## src/rtl/bmult_sched_pkg.sv

```systemverilog
`default_nettype none
// ============================================================================
// Module   : bmult_sched_pkg
// Brief    : Shared types, widths and the round-robin pick function used by
//            the Bmult30x30 scheduler and its arbiter.
// Revision : 1.0 - initial release
// ============================================================================
package bmult_sched_pkg;

    localparam int OP_W       = 30;
    localparam int PROD_W     = 60;
    // Upper bound on requesters; tags and pick vectors are sized for it so
    // the package stays independent of any one instance's NREQ.
    localparam int c_max_req  = 16;
    localparam int c_tag_id_w = 4;

    typedef struct packed {
        logic                  v;
        logic [c_tag_id_w-1:0] id;
    } tag_t;

    // One-hot grant for the first set bit of valid[0..n-1], searching
    // upward from ptr and wrapping at n.
    function automatic logic [c_max_req-1:0] rr_pick(
        input logic [c_max_req-1:0]  valid,
        input logic [c_tag_id_w-1:0] ptr,
        input int                    n
    );
        logic [c_max_req-1:0] pick;
        logic                 found;
        int                   idx;
        pick  = '0;
        found = 1'b0;
        for (int k = 0; k < c_max_req; k++) begin
            idx = (int'(ptr) + k) % n;
            if ((k < n) && !found && valid[idx]) begin
                pick[idx] = 1'b1;
                found     = 1'b1;
            end
        end
        return pick;
    endfunction

endpackage
`default_nettype wire

```

## src/rtl/bmult_rr_arbiter.sv

```systemverilog
`default_nettype none
// ============================================================================
// Module   : bmult_rr_arbiter
// Brief    : Combinational round-robin pick plus the rotating priority
//            pointer. Reusable in front of any single shared arithmetic unit.
// Revision : 1.0 - initial release
// ============================================================================
module bmult_rr_arbiter
    import bmult_sched_pkg::*;
#(
    parameter int NREQ = 4,
    parameter int ID_W = $clog2(NREQ)
) (
    input  logic            clk,
    input  logic            rst,
    input  logic [NREQ-1:0] i_valid,
    output logic [NREQ-1:0] o_grant,
    output logic [ID_W-1:0] o_grant_id,
    output logic            o_grant_any
);

    logic [ID_W-1:0]       r_ptr;
    logic [c_max_req-1:0]  w_valid_ext;
    logic [c_max_req-1:0]  w_pick;
    logic [c_tag_id_w-1:0] w_ptr_ext;
    logic                  w_any;

    // Pick the winner; grants are forced off while reset is held.
    always_comb begin
        w_valid_ext             = '0;
        w_valid_ext[NREQ-1:0]   = i_valid;
        w_ptr_ext               = '0;
        w_ptr_ext[ID_W-1:0]     = r_ptr;
        w_pick                  = rr_pick(w_valid_ext, w_ptr_ext, NREQ);
        w_any                   = (|w_pick) & ~rst;
        o_grant                 = rst ? '0 : w_pick[NREQ-1:0];
        o_grant_id              = '0;
        for (int i = 0; i < NREQ; i++) begin
            if (w_pick[i]) begin
                o_grant_id = ID_W'(i);
            end
        end
    end

    assign o_grant_any = w_any;

    // Move priority to the requester after the winner; hold when idle.
    always_ff @(posedge clk) begin
        if (rst) begin
            r_ptr <= '0;
        end else if (w_any) begin
            r_ptr <= (o_grant_id == ID_W'(NREQ - 1)) ? '0 : o_grant_id + ID_W'(1);
        end
    end

endmodule
`default_nettype wire

```

## src/rtl/bmult_rr_scheduler.sv

```systemverilog
`default_nettype none
// ============================================================================
// Module   : bmult_rr_scheduler
// Brief    : Shares one pipelined Bmult30x30 multiplier among NREQ
//            requesters. Round-robin issue, ID tags travel alongside the
//            multiplier pipeline, registered product returned to the issuer.
//            Optional per-requester grant counters: define BMULT_RR_STATS_EN.
// Revision : 1.0 - initial release
// ============================================================================
module bmult_rr_scheduler
    import bmult_sched_pkg::*;
#(
    parameter int NREQ     = 4,
    parameter int MULT_LAT = 2,
    parameter int ID_W     = $clog2(NREQ)
) (
    input  logic                 clk,
    input  logic                 rst,
    input  logic [NREQ-1:0]      req_valid,
    input  logic [NREQ*OP_W-1:0] req_a,
    input  logic [NREQ*OP_W-1:0] req_b,
    output logic [NREQ-1:0]      req_ready,
    output logic [OP_W-1:0]      mult_a,
    output logic [OP_W-1:0]      mult_b,
    input  logic [PROD_W-1:0]    mult_p,
    output logic [NREQ-1:0]      res_valid,
    output logic [ID_W-1:0]      res_id,
    output logic [PROD_W-1:0]    res_p,
`ifdef BMULT_RR_STATS_EN
    input  logic                 stats_clr,
    output logic [NREQ*16-1:0]   grant_cnt,
`endif
    output logic                 busy
);

    logic [NREQ-1:0]       w_grant;
    logic [ID_W-1:0]       w_grant_id;
    logic                  w_grant_any;
    logic [OP_W-1:0]       w_sel_a;
    logic [OP_W-1:0]       w_sel_b;

    logic [OP_W-1:0]       r_mult_a;
    logic [OP_W-1:0]       r_mult_b;
    logic                  r_issue_v;
    logic [c_tag_id_w-1:0] r_issue_id;

    tag_t                  r_tag [MULT_LAT];
    tag_t                  w_tail;
    logic                  w_tag_any;
    logic [NREQ-1:0]       w_res_onehot;

    logic [NREQ-1:0]       r_res_valid;
    logic [ID_W-1:0]       r_res_id;
    logic [PROD_W-1:0]     r_res_p;

    bmult_rr_arbiter #(
        .NREQ (NREQ),
        .ID_W (ID_W)
    ) u_arb (
        .clk         (clk),
        .rst         (rst),
        .i_valid     (req_valid),
        .o_grant     (w_grant),
        .o_grant_id  (w_grant_id),
        .o_grant_any (w_grant_any)
    );

    // The grant only ever lands on a valid requester, so grant == handshake.
    assign req_ready = w_grant;

    // Route the winner's operand pair toward the issue registers.
    always_comb begin
        w_sel_a = '0;
        w_sel_b = '0;
        for (int i = 0; i < NREQ; i++) begin
            if (w_grant[i]) begin
                w_sel_a = req_a[OP_W*i +: OP_W];
                w_sel_b = req_b[OP_W*i +: OP_W];
            end
        end
    end

    // Issue stage: operands hold when idle so the multiplier inputs stay quiet.
    always_ff @(posedge clk) begin
        if (rst) begin
            r_mult_a   <= '0;
            r_mult_b   <= '0;
            r_issue_v  <= 1'b0;
            r_issue_id <= '0;
        end else begin
            r_issue_v <= w_grant_any;
            if (w_grant_any) begin
                r_mult_a   <= w_sel_a;
                r_mult_b   <= w_sel_b;
                r_issue_id <= c_tag_id_w'(w_grant_id);
            end
        end
    end

    // Tag pipe: one stage per multiplier cycle so the tail lines up with mult_p.
    always_ff @(posedge clk) begin
        if (rst) begin
            for (int j = 0; j < MULT_LAT; j++) begin
                r_tag[j] <= '0;
            end
        end else begin
            r_tag[0] <= {r_issue_v, r_issue_id};
            for (int j = 1; j < MULT_LAT; j++) begin
                r_tag[j] <= r_tag[j-1];
            end
        end
    end

    // Tail decode and in-flight summary.
    always_comb begin
        w_tail    = r_tag[MULT_LAT-1];
        w_tag_any = 1'b0;
        for (int j = 0; j < MULT_LAT; j++) begin
            w_tag_any = w_tag_any | r_tag[j].v;
        end
        w_res_onehot = '0;
        for (int i = 0; i < NREQ; i++) begin
            w_res_onehot[i] = (w_tail.id == c_tag_id_w'(i));
        end
    end

    // Output stage: capture the product and strobe the owning requester.
    always_ff @(posedge clk) begin
        if (rst) begin
            r_res_valid <= '0;
            r_res_id    <= '0;
            r_res_p     <= '0;
        end else if (w_tail.v) begin
            r_res_valid <= w_res_onehot;
            r_res_id    <= w_tail.id[ID_W-1:0];
            r_res_p     <= mult_p;
        end else begin
            r_res_valid <= '0;
        end
    end

    assign mult_a    = r_mult_a;
    assign mult_b    = r_mult_b;
    assign res_valid = r_res_valid;
    assign res_id    = r_res_id;
    assign res_p     = r_res_p;
    assign busy      = r_issue_v | w_tag_any | (|r_res_valid);

`ifdef BMULT_RR_STATS_EN
    generate
        for (genvar gi = 0; gi < NREQ; gi++) begin : g_cnt
            logic [15:0] r_cnt;

            // Saturating handshake count; a clear with a grant restarts at 1.
            always_ff @(posedge clk) begin
                if (rst) begin
                    r_cnt <= '0;
                end else if (stats_clr) begin
                    r_cnt <= w_grant[gi] ? 16'd1 : 16'd0;
                end else if (w_grant[gi] && (r_cnt != 16'hFFFF)) begin
                    r_cnt <= r_cnt + 16'd1;
                end
            end

            assign grant_cnt[16*gi +: 16] = r_cnt;
        end
    endgenerate
`endif

endmodule
`default_nettype wire

```

## config.mk

```make
export PLATFORM = asap7
export DESIGN_NAME = bmult_rr_scheduler
export DESIGN_NICKNAME = d
export VERILOG_FILES = /design/src/rtl/bmult_sched_pkg.sv /design/src/rtl/bmult_rr_arbiter.sv /design/src/rtl/bmult_rr_scheduler.sv
export SDC_FILE = /design/constraint.sdc
export NUM_CORES = 1
export LEC_CHECK = 0
export BUFFER_PORTS_ARGS = -buffer_cell BUFx2_ASAP7_75t_R
export CORE_MARGIN = 1
export CORE_UTILIZATION = 42
export CORNER = BC
export DETAILED_ROUTE_END_ITERATION = 6
export GPL_ROUTABILITY_DRIVEN = 0
export PLACE_DENSITY = 0.79
export SLEW_MARGIN = 20
export SYNTH_ARGS = -nofsm -noshare
export SYNTH_HDL_FRONTEND = slang
export SYNTH_SLANG_ARGS = --single-unit
```

## constraint.sdc

```tcl
# times in ps, capacitances in fF
create_clock -name clk -period 182 [get_ports clk]
set_clock_uncertainty 20 [all_clocks]
set_input_delay 9.1 -clock clk [delete_from_list [all_inputs] [get_ports clk]]
set_output_delay 9.1 -clock clk [all_outputs]
set_load 5 [all_outputs]
```

## asap7_excerpts/config.mk

```make
# From asap7/config.mk (excerpt)
# A value set with ?= is a default, which the design's own settings replace.
export DONT_USE_CELLS          = *x1p*_ASAP7* *xp*_ASAP7*
export DONT_USE_CELLS          += SDF* ICG*
export PLACE_DENSITY ?= 0.60
export MIN_ROUTING_LAYER       ?= M2
export MIN_CLK_ROUTING_LAYER   ?= M4
export MAX_ROUTING_LAYER       ?= M7
```

## asap7_excerpts/tech.lef

```lef
# From asap7/lef/asap7_tech_1x_201209.lef (excerpt)
LAYER M2
  TYPE ROUTING ;
  DIRECTION HORIZONTAL ;
  WIDTH 0.018 ;
  PITCH 0.045 0.036 ;
END M2
LAYER M3
  TYPE ROUTING ;
  DIRECTION VERTICAL ;
  PITCH 0.036 ;
  WIDTH 0.018 ;
END M3
LAYER M4
  TYPE ROUTING ;
  DIRECTION HORIZONTAL ;
  PITCH 0.048 ;
  WIDTH 0.024 ;
END M4
LAYER M5
  TYPE ROUTING ;
  DIRECTION VERTICAL ;
  PITCH 0.048 ;
  WIDTH 0.024 ;
END M5
LAYER M6
  TYPE ROUTING ;
  DIRECTION HORIZONTAL ;
  PITCH 0.064 ;
  WIDTH 0.032 ;
END M6
LAYER M7
  TYPE ROUTING ;
  DIRECTION VERTICAL ;
  PITCH 0.064 ;
  WIDTH 0.032 ;
  TYPE ROUTING ;
  DIRECTION VERTICAL ;
END M7
# From asap7/lef/asap7sc7p5t_28_R_1x_220121a.lef (excerpt)
SITE asap7sc7p5t
  CLASS CORE ;
  SIZE 0.054 BY 0.270 ;
END asap7sc7p5t
```

## asap7_excerpts/setRC.tcl

```tcl
# From asap7/setRC.tcl (excerpt)
# Resistance in kohm and capacitance in fF, per um of wire. Final timing uses extracted values instead.
set_layer_rc -layer M2 -resistance 4.62311E-02 -capacitance 1.84542E-01
set_layer_rc -layer M3 -resistance 3.63251E-02 -capacitance 1.53955E-01
set_layer_rc -layer M4 -resistance 2.03083E-02 -capacitance 1.89434E-01
set_layer_rc -layer M5 -resistance 1.93005E-02 -capacitance 1.71593E-01
set_layer_rc -layer M6 -resistance 1.18619E-02 -capacitance 1.76146E-01
set_layer_rc -layer M7 -resistance 1.25311E-02 -capacitance 1.47030E-01
set_wire_rc -signal -resistance 3.23151E-02 -capacitance 1.73323E-01
set_wire_rc -clock -resistance 5.13971E-02 -capacitance 1.44549E-01
```

## asap7_excerpts/cells.lib

```liberty
/* An excerpt, not the whole library; the values are those that the flow read. Cells: for some kinds
   of gate, the type with the most total area after synthesis (run 1). Some cells of the worst setup
   path after layout (run 1) are included. Some of that path's arcs have their delay table, with
   only the index points near the path's slews and loads. The other tables are samples, cut to their
   first index points. All files have the units and conditions of the first. Everything else is left
   out. */
/* asap7/lib/NLDM/asap7sc7p5t_AO_RVT_FF_nldm_211120.lib.gz */
library (asap7sc7p5t_AO_RVT_FF_nldm_211120) {
  delay_model : table_lookup;
  capacitive_load_unit (1,ff);
  leakage_power_unit : "1pW";
  time_unit : "1ps";
  voltage_unit : "1V";
  input_threshold_pct_fall : 50;
  input_threshold_pct_rise : 50;
  nom_temperature : 0;
  nom_voltage : 0.77;
  output_threshold_pct_fall : 50;
  output_threshold_pct_rise : 50;
  slew_lower_threshold_pct_fall : 10;
  slew_lower_threshold_pct_rise : 10;
  slew_upper_threshold_pct_fall : 90;
  slew_upper_threshold_pct_rise : 90;
  operating_conditions (PVT_0P77V_0C) {
    process : 1;
    temperature : 0;
    voltage : 0.77;
  }
  lu_table_template (delay_template_7x7_x1) {
    variable_1 : input_net_transition;
    variable_2 : total_output_net_capacitance;
  }
  cell (AO21x1_ASAP7_75t_R) {
    area : 0.08748;
    pin (Y) {
      direction : output;
      function : "(A1 * A2) + (B)";
      timing () {
        related_pin : "A1";
        timing_sense : positive_unate;
        timing_type : combinational;
        cell_fall (delay_template_7x7_x1) {
          index_1 ("20, 40, 80");
          index_2 ("1.44, 2.88");
          values ( \
            "20.8265, 24.6215", \
            "25.0844, 28.9883", \
            "31.261, 35.103" \
          );
        }
      }
    }
    pin (A1) {
      direction : input;
      capacitance : 0.620008;
    }
    pin (A2) {
      direction : input;
      capacitance : 0.634173;
    }
    pin (B) {
      direction : input;
      capacitance : 0.634463;
    }
  }
  cell (AO222x2_ASAP7_75t_R) {
    area : 0.17496;
    leakage_power () {
      value : 140.366;
    }
    pin (Y) {
      direction : output;
      function : "(A1 * A2) + (B1 * B2) + (C1 * C2)";
    }
    pin (A1) {
      direction : input;
      capacitance : 0.612009;
    }
    pin (A2) {
      direction : input;
      capacitance : 0.577875;
    }
    pin (B1) {
      direction : input;
      capacitance : 0.608173;
    }
    pin (B2) {
      direction : input;
      capacitance : 0.561761;
    }
    pin (C1) {
      direction : input;
      capacitance : 0.652363;
    }
    pin (C2) {
      direction : input;
      capacitance : 0.609353;
    }
  }
}
/* asap7/lib/NLDM/asap7sc7p5t_INVBUF_RVT_FF_nldm_220122.lib.gz */
library (asap7sc7p5t_INVBUF_RVT_FF_nldm_211120) {
  lu_table_template (delay_template_7x7_x1) {
    variable_1 : input_net_transition;
    variable_2 : total_output_net_capacitance;
  }
  cell (BUFx6f_ASAP7_75t_R) {
    area : 0.1458;
    pin (Y) {
      direction : output;
      function : "A";
      timing () {
        related_pin : "A";
        timing_sense : positive_unate;
        timing_type : combinational;
        cell_rise (delay_template_7x7_x1) {
          index_1 ("5, 10, 20");
          index_2 ("2.88, 5.76");
          values ( \
            "11.1796, 12.8783", \
            "12.7552, 14.4453", \
            "15.2904, 17.0001" \
          );
        }
      }
    }
    pin (A) {
      direction : input;
      capacitance : 1.33316;
    }
  }
}
/* asap7/lib/NLDM/asap7sc7p5t_OA_RVT_FF_nldm_211120.lib.gz */
library (asap7sc7p5t_OA_RVT_FF_nldm_211120) {
  cell (OA21x2_ASAP7_75t_R) {
    area : 0.10206;
    leakage_power () {
      value : 118.393;
    }
    pin (Y) {
      direction : output;
      function : "(A1 * B) + (A2 * B)";
    }
    pin (A1) {
      direction : input;
      capacitance : 0.618357;
    }
    pin (A2) {
      direction : input;
      capacitance : 0.64849;
    }
    pin (B) {
      direction : input;
      capacitance : 0.636321;
    }
  }
}
/* asap7/lib/NLDM/asap7sc7p5t_SIMPLE_RVT_FF_nldm_211120.lib.gz */
library (asap7sc7p5t_SIMPLE_RVT_FF_nldm_250407) {
  lu_table_template (delay_template_7x7) {
    variable_1 : input_net_transition;
    variable_2 : total_output_net_capacitance;
  }
  cell (AND2x4_ASAP7_75t_R) {
    area : 0.1458;
    pin (Y) {
      direction : output;
      function : "(A * B)";
      timing () {
        related_pin : "B";
        timing_sense : positive_unate;
        timing_type : combinational;
        cell_rise (delay_template_7x7) {
          index_1 ("5, 10");
          index_2 ("2.88, 5.76");
          values ( \
            "14.0492, 16.5452", \
            "15.5063, 17.9984" \
          );
        }
      }
    }
    pin (A) {
      direction : input;
      capacitance : 1.12829;
    }
    pin (B) {
      direction : input;
      capacitance : 1.0873;
    }
  }
  cell (NAND2x1_ASAP7_75t_R) {
    area : 0.08748;
    pin (Y) {
      direction : output;
      function : "(!A) + (!B)";
      timing () {
        related_pin : "B";
        timing_sense : negative_unate;
        timing_type : combinational;
        cell_rise (delay_template_7x7) {
          index_1 ("10, 20");
          index_2 ("0.72, 1.44, 2.88");
          values ( \
            "7.80387, 9.91639, 13.8902", \
            "10.0462, 12.84, 17.2648" \
          );
        }
      }
    }
    pin (A) {
      direction : input;
      capacitance : 1.07898;
    }
    pin (B) {
      direction : input;
      capacitance : 1.08055;
    }
  }
}
/* asap7/lib/NLDM/asap7sc7p5t_SEQ_RVT_FF_nldm_220123.lib */
library (asap7sc7p5t_SEQ_RVT_FF_nldm_220123) {
  power_lut_template (passive_power_template_7x1) {
    variable_1 : input_transition_time;
  }
  cell (DFFHQNx1_ASAP7_75t_R) {
    area : 0.2916;
    leakage_power () {
      value : 150.698;
    }
    pin (QN) {
      direction : output;
      function : "IQN";
    }
    pin (CLK) {
      direction : input;
      capacitance : 0.52201;
      internal_power () {
        when : "(!D * !QN)";
        fall_power (passive_power_template_7x1) {
          index_1 ("5, 10, 20");
          values ( \
            "0.729938, 0.724046, 0.718802" \
          );
        }
      }
    }
    pin (D) {
      direction : input;
      capacitance : 0.62135;
    }
    ff (IQN,IQNN) {
      clocked_on : "CLK";
      next_state : "!D";
    }
  }
}
```

-- Use of the excerpt's cells after synthesis (run 1)
- instances and area (cell type ; number ; area (um2)):
    DFFHQNx1 ; 137 ; 39.949
    OA21x2 ; 123 ; 12.553
    AO222x2 ; 60 ; 10.498
    AO21x1 ; 65 ; 5.686
    BUFx6f ; 9 ; 1.312
    NAND2x1 ; 3 ; 0.262
    other types (17) ; 354 ; 26.521
    total ; 751 ; 96.782

-- Slew, load and delay along the final worst setup path (run 1)
Loads are pin plus wire capacitance. Wire resistance can move a delay away from a plain table lookup.
- path type: reg2out
- launch clock arrival: 61.0 ps
- arcs (cell type ; pins ; transitions ; wire delay to the input (ps) ; input slew (ps) ; fanout ; output load (fF) ; arc delay (ps)):
    DFFHQNx2 ; CLK -> QN ; rise -> fall ; 0.0 ; 12.6 ; 4 ; 4.68 ; 50.1
    AO21x1 ; A1 -> Y ; fall -> fall ; 0.3 ; 27.2 ; 1 ; 1.88 ; 23.4
    NAND2x1 ; B -> Y ; fall -> rise ; 0.3 ; 13.4 ; 1 ; 1.28 ; 10.3
    OA211x2 ; B -> Y ; rise -> rise ; 0.2 ; 13.0 ; 2 ; 2.44 ; 23.5
    BUFx6f ; A -> Y ; rise -> rise ; 0.3 ; 13.4 ; 2 ; 3.15 ; 13.6
    AND2x4 ; B -> Y ; rise -> rise ; 0.7 ; 7.1 ; 1 ; 1.48 ; 13.4
    BUFx6f ; A -> Y ; rise -> rise ; 0.2 ; 8.2 ; 1 ; 5.22 ; 13.4
- arrival: 211.2 ps
- required time: 152.9 ps
- slack: -58.3 ps

==> impl_metrics.ini, run 1 <==
[status]
status = finished, violations left
violations = hold timing, setup timing

[floorplan]
dieArea_um2 = 295
io_pins = 437
start_util = 0.431
die_x_um = 17.2
num_rows = 55
die_h_um = 17.2
coreArea_um2 = 225

[sta]
setup_slack_ps = -58.3
finalHoldViolCount = 69
rsz0062_at_grt = true
fmax_mhz = 4160
maxSlewViolCount = 0
finalCritPeriodShare = 1.32
worstMarginPinSlew_ps = 118
holdWs_ps = -40.4
setup_viol = 69
min_period_ps = 240
slew_headroom = 0.631

[grt]
grt_pass1_wl_um = 5390
grt_max_degree = 73
grt_overflow = 0
grt_pass1_vias = 10400
gr-usage-all-layers = 0.143

[final_layout]
nNetsFinal = 2094
fin_area_um2 = 184
syn2layout_area_growth_pct = 90.5
final_common_cell = BUFx2
drive_gt1_frac = 0.798
fin_cells = 1910
diodes = 0
final_util = 0.821
mostFrequentLayoutCells = 1,015 x BUFx2, 135 x DFFHQNx1, 134 x INVx1, 123 x OA21x2, 65 x AO21x1

[setup_path]
endpoint = req_ready[3]
crit_path_end_kind = output port
reg2reg_slack_ps = -55
crit_start = u_arb.r_ptr[1]
start_kind = register
critPathKind = reg2out
worstPathArrival_ps = 211
r2r-start = u_arb.r_ptr[1]
r2r_end = mult_a[14]
worstPathMaxFanout = 4
reg2reg_depth = 9
required_ps = 153

[drt]
wl_m2_um = 1310
wl_m4_um = 844
remaining_drc_errors = 0
vias = 13400
wl_per_cell_um = 2.55
dr.pass1.iters = 5
postRouteAntennaNets = 0
first_iter_violations = 252
vias_per_cell = 7.02
m3RoutedLength_um = 2320
drt-total-wl_um = 4870

[synthesis]
ys_seq_area_frac = 0.413
syn_nets = 1057
synth.cell_area_um2 = 96.8
syn_inst = 751
ys_warn_count = 1
ys_ff_latch = 137
synth.distinct_cells = 23
avgSynthCellArea_um2 = 0.129

[cts]
cts.reportedPaths.clkPinSlew_ps = 13
cts_tree = built
clkLatencyLatePin_ps = 64
cts-buffers-inserted = 17
clock_path_buffers = 2
cts_root_buffer = BUFx4
h-tree-depth = 4
clock_sinks = 137

[worst_hold_path]
whs_path_depth = 3
worstHoldPathType = in2reg
hp-start = req_a[42]

[place]
placedCellCount = 1263
place_area_um2 = 130
hpwl_um = 2370
io_buffers = 436

[run]
cap_violations = 0

[pwr]
power.ir.vdd_worst_uv = 8540
p_leak_nw = 122
powerDensity_mw_per_mm2 = 21500
## Yosys cell counts
master	instances	share of area
BUFx3	8	0.0072
NOR2x1	9	0.0081
AND3x1	2	0.0018
INVx1	136	0.061
NAND2x1	3	0.0027
NOR2x2	1	0.0015
BUFx6f	9	0.014
AO21x1	65	0.059
OAI21x1	2	0.0024
AOI211x1	1	0.0018
OR2x2	59	0.053
INVx2	1	0.00060
OA21x2	123	0.13
AO221x1	1	0.0015
AOI21x1	3	0.0036
OA211x2	63	0.076
OR4x1	3	0.0032
DFFHQNx1	137	0.41
AO222x2	60	0.11
AND2x2	8	0.0072
OR3x1	3	0.0027
BUFx2	51	0.038
AND4x1	3	0.0032
## metrics by stage
step	setup slack, ps	total power [mW]	hold WS (ps)	setup TNS [ps]
after global placement	-20.9	2.27	13.0	-1201
after floorplan	-21.3	1.97	-14.4	-1268
after global routing	-64.5	4.02	-42.9	-3169
after CTS	-53.4	3.69	-42.8	-2260
after detailed placement	-22.5	2.28	13.2	-1288
final	-58.3	3.96	-40.4	-3079
## state kept, by name, summed over array words and instances, names as in the netlist
name	count
r_issue_v	1
r_tag	6
res_p	60
res_id	2
r_issue_id	2
mult_a	30
mult_b	30
u_arb.r_ptr	2
res_valid	4
## how the worst min path moves through the flow
stage | endpoint | slack [ps]
floorplan | r_tag[0][1] | -14
global placement | r_tag[0][6] | 13
detailed placement | r_tag[0][6] | 13
CTS | mult_a[4] | -43
global route | mult_a[24] | -43
finish | mult_a[12] | -40
## logic make-up after synthesis
family          after synthesis  synth area share
compound gates              318             0.382
buf+inv                     205             0.121
flops                       137             0.413
simple gates                 91            0.0838
## layout make-up
type	count	area [um^2]
repair buffers	1086	84.2
clock buffers	24	4.97
inverters	137	6.05
clock inverters	7	0.598
well taps	110	3.21
flip-flops and latches	137	40.0
multi-input cells	409	45.3
fillers	714	40.2
## routing by layer
| layer | GRT usage | up-vias | part of all wire |
|---|---|---|---|
| M7 | 0 | - | 0.00062 |
| M1 | - | 4713 | - |
| M6 | 0 | 2 | 0.00021 |
| M3 | 0.279 | 1740 | 0.48 |
| M5 | 0.0742 | 6 | 0.081 |
| M4 | 0.0833 | 363 | 0.17 |
| M2 | 0.267 | 6584 | 0.27 |
## worst max-delay path: stages (launching register included)
cell	delay, ps
DFFHQNx2	50
AO21x1	23
NAND2x1	10
OA211x2	24
BUFx6f	14
AND2x4	13
BUFx6f	13
## power by group
part / switching [mW] / internal, mW / leakage (nW)
Sequential: 0.0368 / 1.27 / 22.3
Combinational: 0.606 / 0.764 / 95.0
Clock: 0.497 / 0.788 / 5.19
Total: 1.14 / 2.82 / 122
## what timing repair did
| item | 4_1_cts | 5_1_grt |
|---|---|---|
| setup buffers | 15 | 6 |
| hold buffers | 264 | 320 |
| hold endpoints to repair | 137 | 111 |
| endpoints found under the setup margin | 68 | 76 |
| cloned | 4 | 9 |
| resized for setup | 42 | 35 |
| pin swaps | 13 | 18 |
(Power assumes the default switching activity.)
==> inputs of run 2 (changes only) <==
--- a/config.mk
+++ b/config.mk
@@ -7,11 +7,12 @@
 export LEC_CHECK = 0
 export BUFFER_PORTS_ARGS = -buffer_cell BUFx2_ASAP7_75t_R
 export CORE_MARGIN = 1
-export CORE_UTILIZATION = 42
+export CORE_UTILIZATION = 50
 export CORNER = BC
 export DETAILED_ROUTE_END_ITERATION = 6
 export GPL_ROUTABILITY_DRIVEN = 0
-export PLACE_DENSITY = 0.79
+export PLACE_DENSITY = 0.88
+export REMOVE_ABC_BUFFERS = 1
 export SLEW_MARGIN = 20
 export SYNTH_ARGS = -nofsm -noshare
 export SYNTH_HDL_FRONTEND = slang
==> constraint.sdc (replaced) <==
# times in ps, capacitances in fF
create_clock -name clk -period 310 [get_ports clk]
set_clock_uncertainty 20 [all_clocks]
set_input_delay 15.5 -clock clk [delete_from_list [all_inputs] [get_ports clk]]
set_output_delay 15.5 -clock clk [all_outputs]
set_load 5 [all_outputs]
==> impl_metrics.ini, run 2 (synthesis gave the netlist of run 1 again) <==
[cts]
clkLatencyLatePin_ps = 63
clock_path_buffers = 2
clock_sinks = 137
cts-buffers-inserted = 17
cts_tree = built
cts.reportedPaths.clkPinSlew_ps = 14
h-tree-depth = 4
postCtsSetupBuffers = 0
cts_root_buffer = BUFx4

[sta]
worstMarginPinSlew_ps = 128
min_period_ps = 308
holdWs_ps = -22.1
setup_tns_ps = 0
fmax_mhz = 3240
finalHoldViolCount = 26
slew_headroom = 0.599
maxSlewViolCount = 0
setup_viol = 0
finalCritPeriodShare = 0.994

[floorplan]
die_h_um = 15.9
start_util = 0.506
num_rows = 51
die_x_um = 15.9
coreArea_um2 = 191
dieArea_um2 = 253
io_pins = 437

[setup_path]
worstPathArrival_ps = 273
reg2reg_depth = 9
crit_path_end_kind = output port
start_kind = register
critPathKind = reg2out
required_ps = 275
worstPathMaxFanout = 22

[drt]
remaining_drc_errors = 0
dr.pass1.iters = 7
first_iter_violations = 336
postRouteAntennaNets = 0
drt-total-wl_um = 5240
vias_per_cell = 7.43
wl_per_cell_um = 2.86
vias = 13600

[final_layout]
nNetsFinal = 2023
mostFrequentLayoutCells = 998 x BUFx2, 136 x DFFHQNx1, 135 x INVx1, 123 x OA21x2, 65 x AO21x1
largest_reg_flops = 60
diodes = 0
syn2layout_area_growth_pct = 81.7
drive_gt1_frac = 0.788
final_common_cell = BUFx2

[grt]
grt_max_degree = 69
grt_pass1_vias = 10600
gr-usage-all-layers = 0.180
grt_overflow = 0
grt_pass1_wl_um = 5630

[status]
status = finished, violations left
violations = hold timing

[place]
hpwl_um = 2340
io_buffers = 436

[worst_hold_path]
worstHoldPathType = in2reg
whs_path_depth = 4

[run]
cap_violations = 0

[pwr]
power.ir.vdd_worst_uv = 7290
p_leak_nw = 115
powerDensity_mw_per_mm2 = 13800
run 2: cell count changes in the layout (fill, tap and decap cells not counted), sizes merged:
cell,before,now
INV,144,143
BUF,1110,1037
CKINVDC,0,4
run 2: final cells by class:
class                           instances  area [um^2]
Clock buffer                           22         5.23
Clock inverter                         10         2.01
Fill cell                             462         15.2
Inverter                              137         6.02
Multi-Input combinational cell        409         45.1
Sequential cell                       137         40.0
Tap cell                              102         2.97
Timing Repair Buffer                 1015         74.6
run 2: what timing repair did:
| action | in CTS | in global routing |
|---|---|---|
| hold buffers | 255 | 307 |
| endpoints found under the setup margin | 0 | 1 |
| gates resized for setup | 0 | 1 |
| hold endpoints to repair | 133 | 118 |
run 2: per-layer routing:
metal	wire length (um)	track usage
M4	1080	0.110
M3	2350	0.345
M5	577	0.0983
M2	1210	0.335
M7	12	0
M6	12	0
run 2: power breakdown:
group	internal [mW]	switching, mW
combinational	0.432	0.365
sequential	0.743	0.0253
clock	0.514	0.348
total	1.69	0.738
run 2: critical path: stages, from the launching register on:
cell	delay, ps
DFFHQNx2	53
AO21x1	23
NAND2x1	9
OA211x2	40
BUFx3	32
AND2x2	23
BUFx2	19
run 2: final timing paths:
kind	to	slack, ps	start
worst max register to register	mult_a[9]	13	u_arb.r_ptr[1]
worst max-delay path	req_ready[3]	2	u_arb.r_ptr[1]
worst min register to register	r_tag[0][6]	14	r_tag[0][1]
worst min-delay path	mult_a[22]	-22	req_a[112]
run 2: metrics by stage:
stage | std cells | area (um^2) | util | power (mW) | setup WS, ps
final | 1832 | 176 | 0.920 | 2.43 | 1.71
after global routing | 1832 | 176 | 0.920 | 2.45 | -1.38
after CTS | 1525 | 153 | 0.803 | 2.25 | 10.3
after detailed placement | 1238 | 128 | 0.668 | 1.32 | 61.0
after global placement | 1238 | 128 | 0.668 | 1.32 | 63.2
after floorplan | 683 | 91.1 | - | 1.15 | -66.6
==> inputs of run 3 (changes only) <==
--- a/config.mk
+++ b/config.mk
@@ -9,9 +9,10 @@
 export CORE_MARGIN = 1
 export CORE_UTILIZATION = 50
 export CORNER = BC
+export CTS_CLUSTER_DIAMETER = 25
 export DETAILED_ROUTE_END_ITERATION = 6
-export GPL_ROUTABILITY_DRIVEN = 0
-export PLACE_DENSITY = 0.88
+export GPL_ROUTABILITY_DRIVEN = 1
+export PLACE_DENSITY_LB_ADDON = 0.12
 export REMOVE_ABC_BUFFERS = 1
 export SLEW_MARGIN = 20
 export SYNTH_ARGS = -nofsm -noshare
==> impl_metrics.ini, run 3 (synthesis gave the netlist of run 1 again) <==
[setup_path]
start_kind = register
required_ps = 275
worstPathMaxFanout = 48
reg2reg_slack_ps = 19
worstPathArrival_ps = 266
crit_path_end_kind = output port
r2r_end = mult_b[12]
r2r-start = u_arb.r_ptr[1]
critPathKind = reg2out
reg2reg_depth = 10

[sta]
rsz0062_at_grt = false
worstMarginPinSlew_ps = 139
setup_slack_ps = 8.34
setup_viol = 0
finalCritPeriodShare = 0.973
min_period_ps = 302
holdWs_ps = -22.6
fmax_mhz = 3310
finalHoldViolCount = 31
maxSlewViolCount = 0
slew_headroom = 0.567
setup_tns_ps = 0

[final_layout]
drive_gt1_frac = 0.789
diodes = 0
syn2layout_area_growth_pct = 81.9
layout.area.seq_um2 = 40.0
final_common_cell = BUFx2
largest_reg_flops = 60
fillers = 538
final_util = 0.921
mostFrequentLayoutCells = 999 x BUFx2, 136 x DFFHQNx1, 135 x INVx1, 123 x OA21x2, 65 x AO21x1
nNetsFinal = 2024
fin_area_um2 = 176
multi_input_area_um2 = 45.2

[pwr]
pwr-share-comb = 0.330
p_leak_nw = 115
p_int_mw = 1.67
p_sw_uw = 729
pwr-share-seq = 0.320
powerDensity_mw_per_mm2 = 13600
switching_share = 0.305
total_power_mw = 2.39
power.ir.vdd_worst_uv = 7280
clock_power_share = 0.350

[grt]
grt_pass1_wl_um = 5120
gr-usage-all-layers = 0.161
grt_max_degree = 68
grt_pass1_vias = 10400
grt_overflow = 0

[place]
pre_cts_ws_ps = 62.1
place.gp.congestion = 0.581
place_area_um2 = 128
io_buffers = 436
hpwl_um = 2250

[status]
status = finished, violations left
violations = hold timing

[drt]
wl_per_cell_um = 2.65
remaining_drc_errors = 0
vias = 13200
vias_per_cell = 7.20
first_iter_violations = 405
postRouteAntennaNets = 0
dr.pass1.iters = 4
drt-total-wl_um = 4860

[floorplan]
dieArea_um2 = 253
die_h_um = 15.9
num_rows = 51
coreArea_um2 = 191
die_x_um = 15.9
io_pins = 437
start_util = 0.506

[cts]
postCtsSetupBuffers = 0
cts-buffers-inserted = 17
h-tree-depth = 4
clkLatencyLatePin_ps = 63
cts_root_buffer = BUFx4
cts_tree = built
clock_path_buffers = 2
clock_sinks = 137
cts.reportedPaths.clkPinSlew_ps = 13

[worst_hold_path]
worstHoldPathType = in2reg
hp-start = req_b[114]
whs_path_depth = 4
whs_endpoint = mult_b[24]

[run]
cap_violations = 0
-- run 3: area by class of cell --
class / instances / area share
inverters: 137 / 0.0342
repair buffers: 1015 / 0.424
clock buffers: 21 / 0.0279
clock inverters: 11 / 0.0133
well taps: 102 / 0.0169
flip-flops and latches: 137 / 0.227
multi-input cells: 410 / 0.257
-- run 3: layer usage --
layer / routed length (um) / share of wire / vias up / global-route usage
M7: 1 / 0.00021 / - / 0
M6: 1 / 0.00021 / 6 / 0
M2: 1200 / 0.25 / 6448 / 0.304
M3: 2270 / 0.47 / 1743 / 0.303
M1: - / - / 4577 / -
M4: 924 / 0.19 / 409 / 0.104
M5: 467 / 0.096 / 10 / 0.0886
-- run 3: power by group through the flow --
stage | Sequential (mW) | Clock [mW] | Combinational, mW
after floorplan | 0.784 | 0 | 0.367
after global placement | 0.782 | 0 | 0.534
after detailed placement | 0.783 | 0 | 0.535
after CTS | 0.763 | 0.822 | 0.640
after global routing | 0.768 | 0.854 | 0.803
final | 0.766 | 0.839 | 0.790
-- run 3: worst max-delay path by stage --
stage | start | endpoint | slack [ps] | depth (start not counted)
3_5_place_dp | u_arb.r_ptr[1] | mult_a[15] | 62 | 6
3_3_place_gp | u_arb.r_ptr[1] | mult_a[4] | 65 | 6
2_1_floorplan | r_tag[0][9] | res_p[26] | -67 | 3
4_1_cts | u_arb.r_ptr[1] | req_ready[2] | 7 | 6
6_report | u_arb.r_ptr[1] | req_ready[1] | 8 | 6
5_1_grt | u_arb.r_ptr[0] | req_ready[2] | 4 | 6
-- run 3: metrics by stage --
stage                     std cells  hold slack, ps
after floorplan                 683           -9.29
after global placement         1237            13.1
after detailed placement       1237            13.5
after CTS                      1526           -32.3
after global routing           1833           -26.3
final                          1833           -22.6
-- run 3: repair_timing --
| action | 4_1_cts | 5_1_grt |
|---|---|---|
| endpoints found under the hold margin | 132 | 117 |
| hold buffers | 256 | 307 |
| gates resized for setup | 0 | 1 |
| cloned | 1 | 0 |
| setup endpoints to repair | 1 | 2 |
-- run 3: critical path: stages, from the launching register on --
cell      delay [ps]
DFFHQNx2          53
INVx2             16
AOI21x1           10
OA21x2            35
BUFx6f            30
AND2x2            26
BUFx2             20
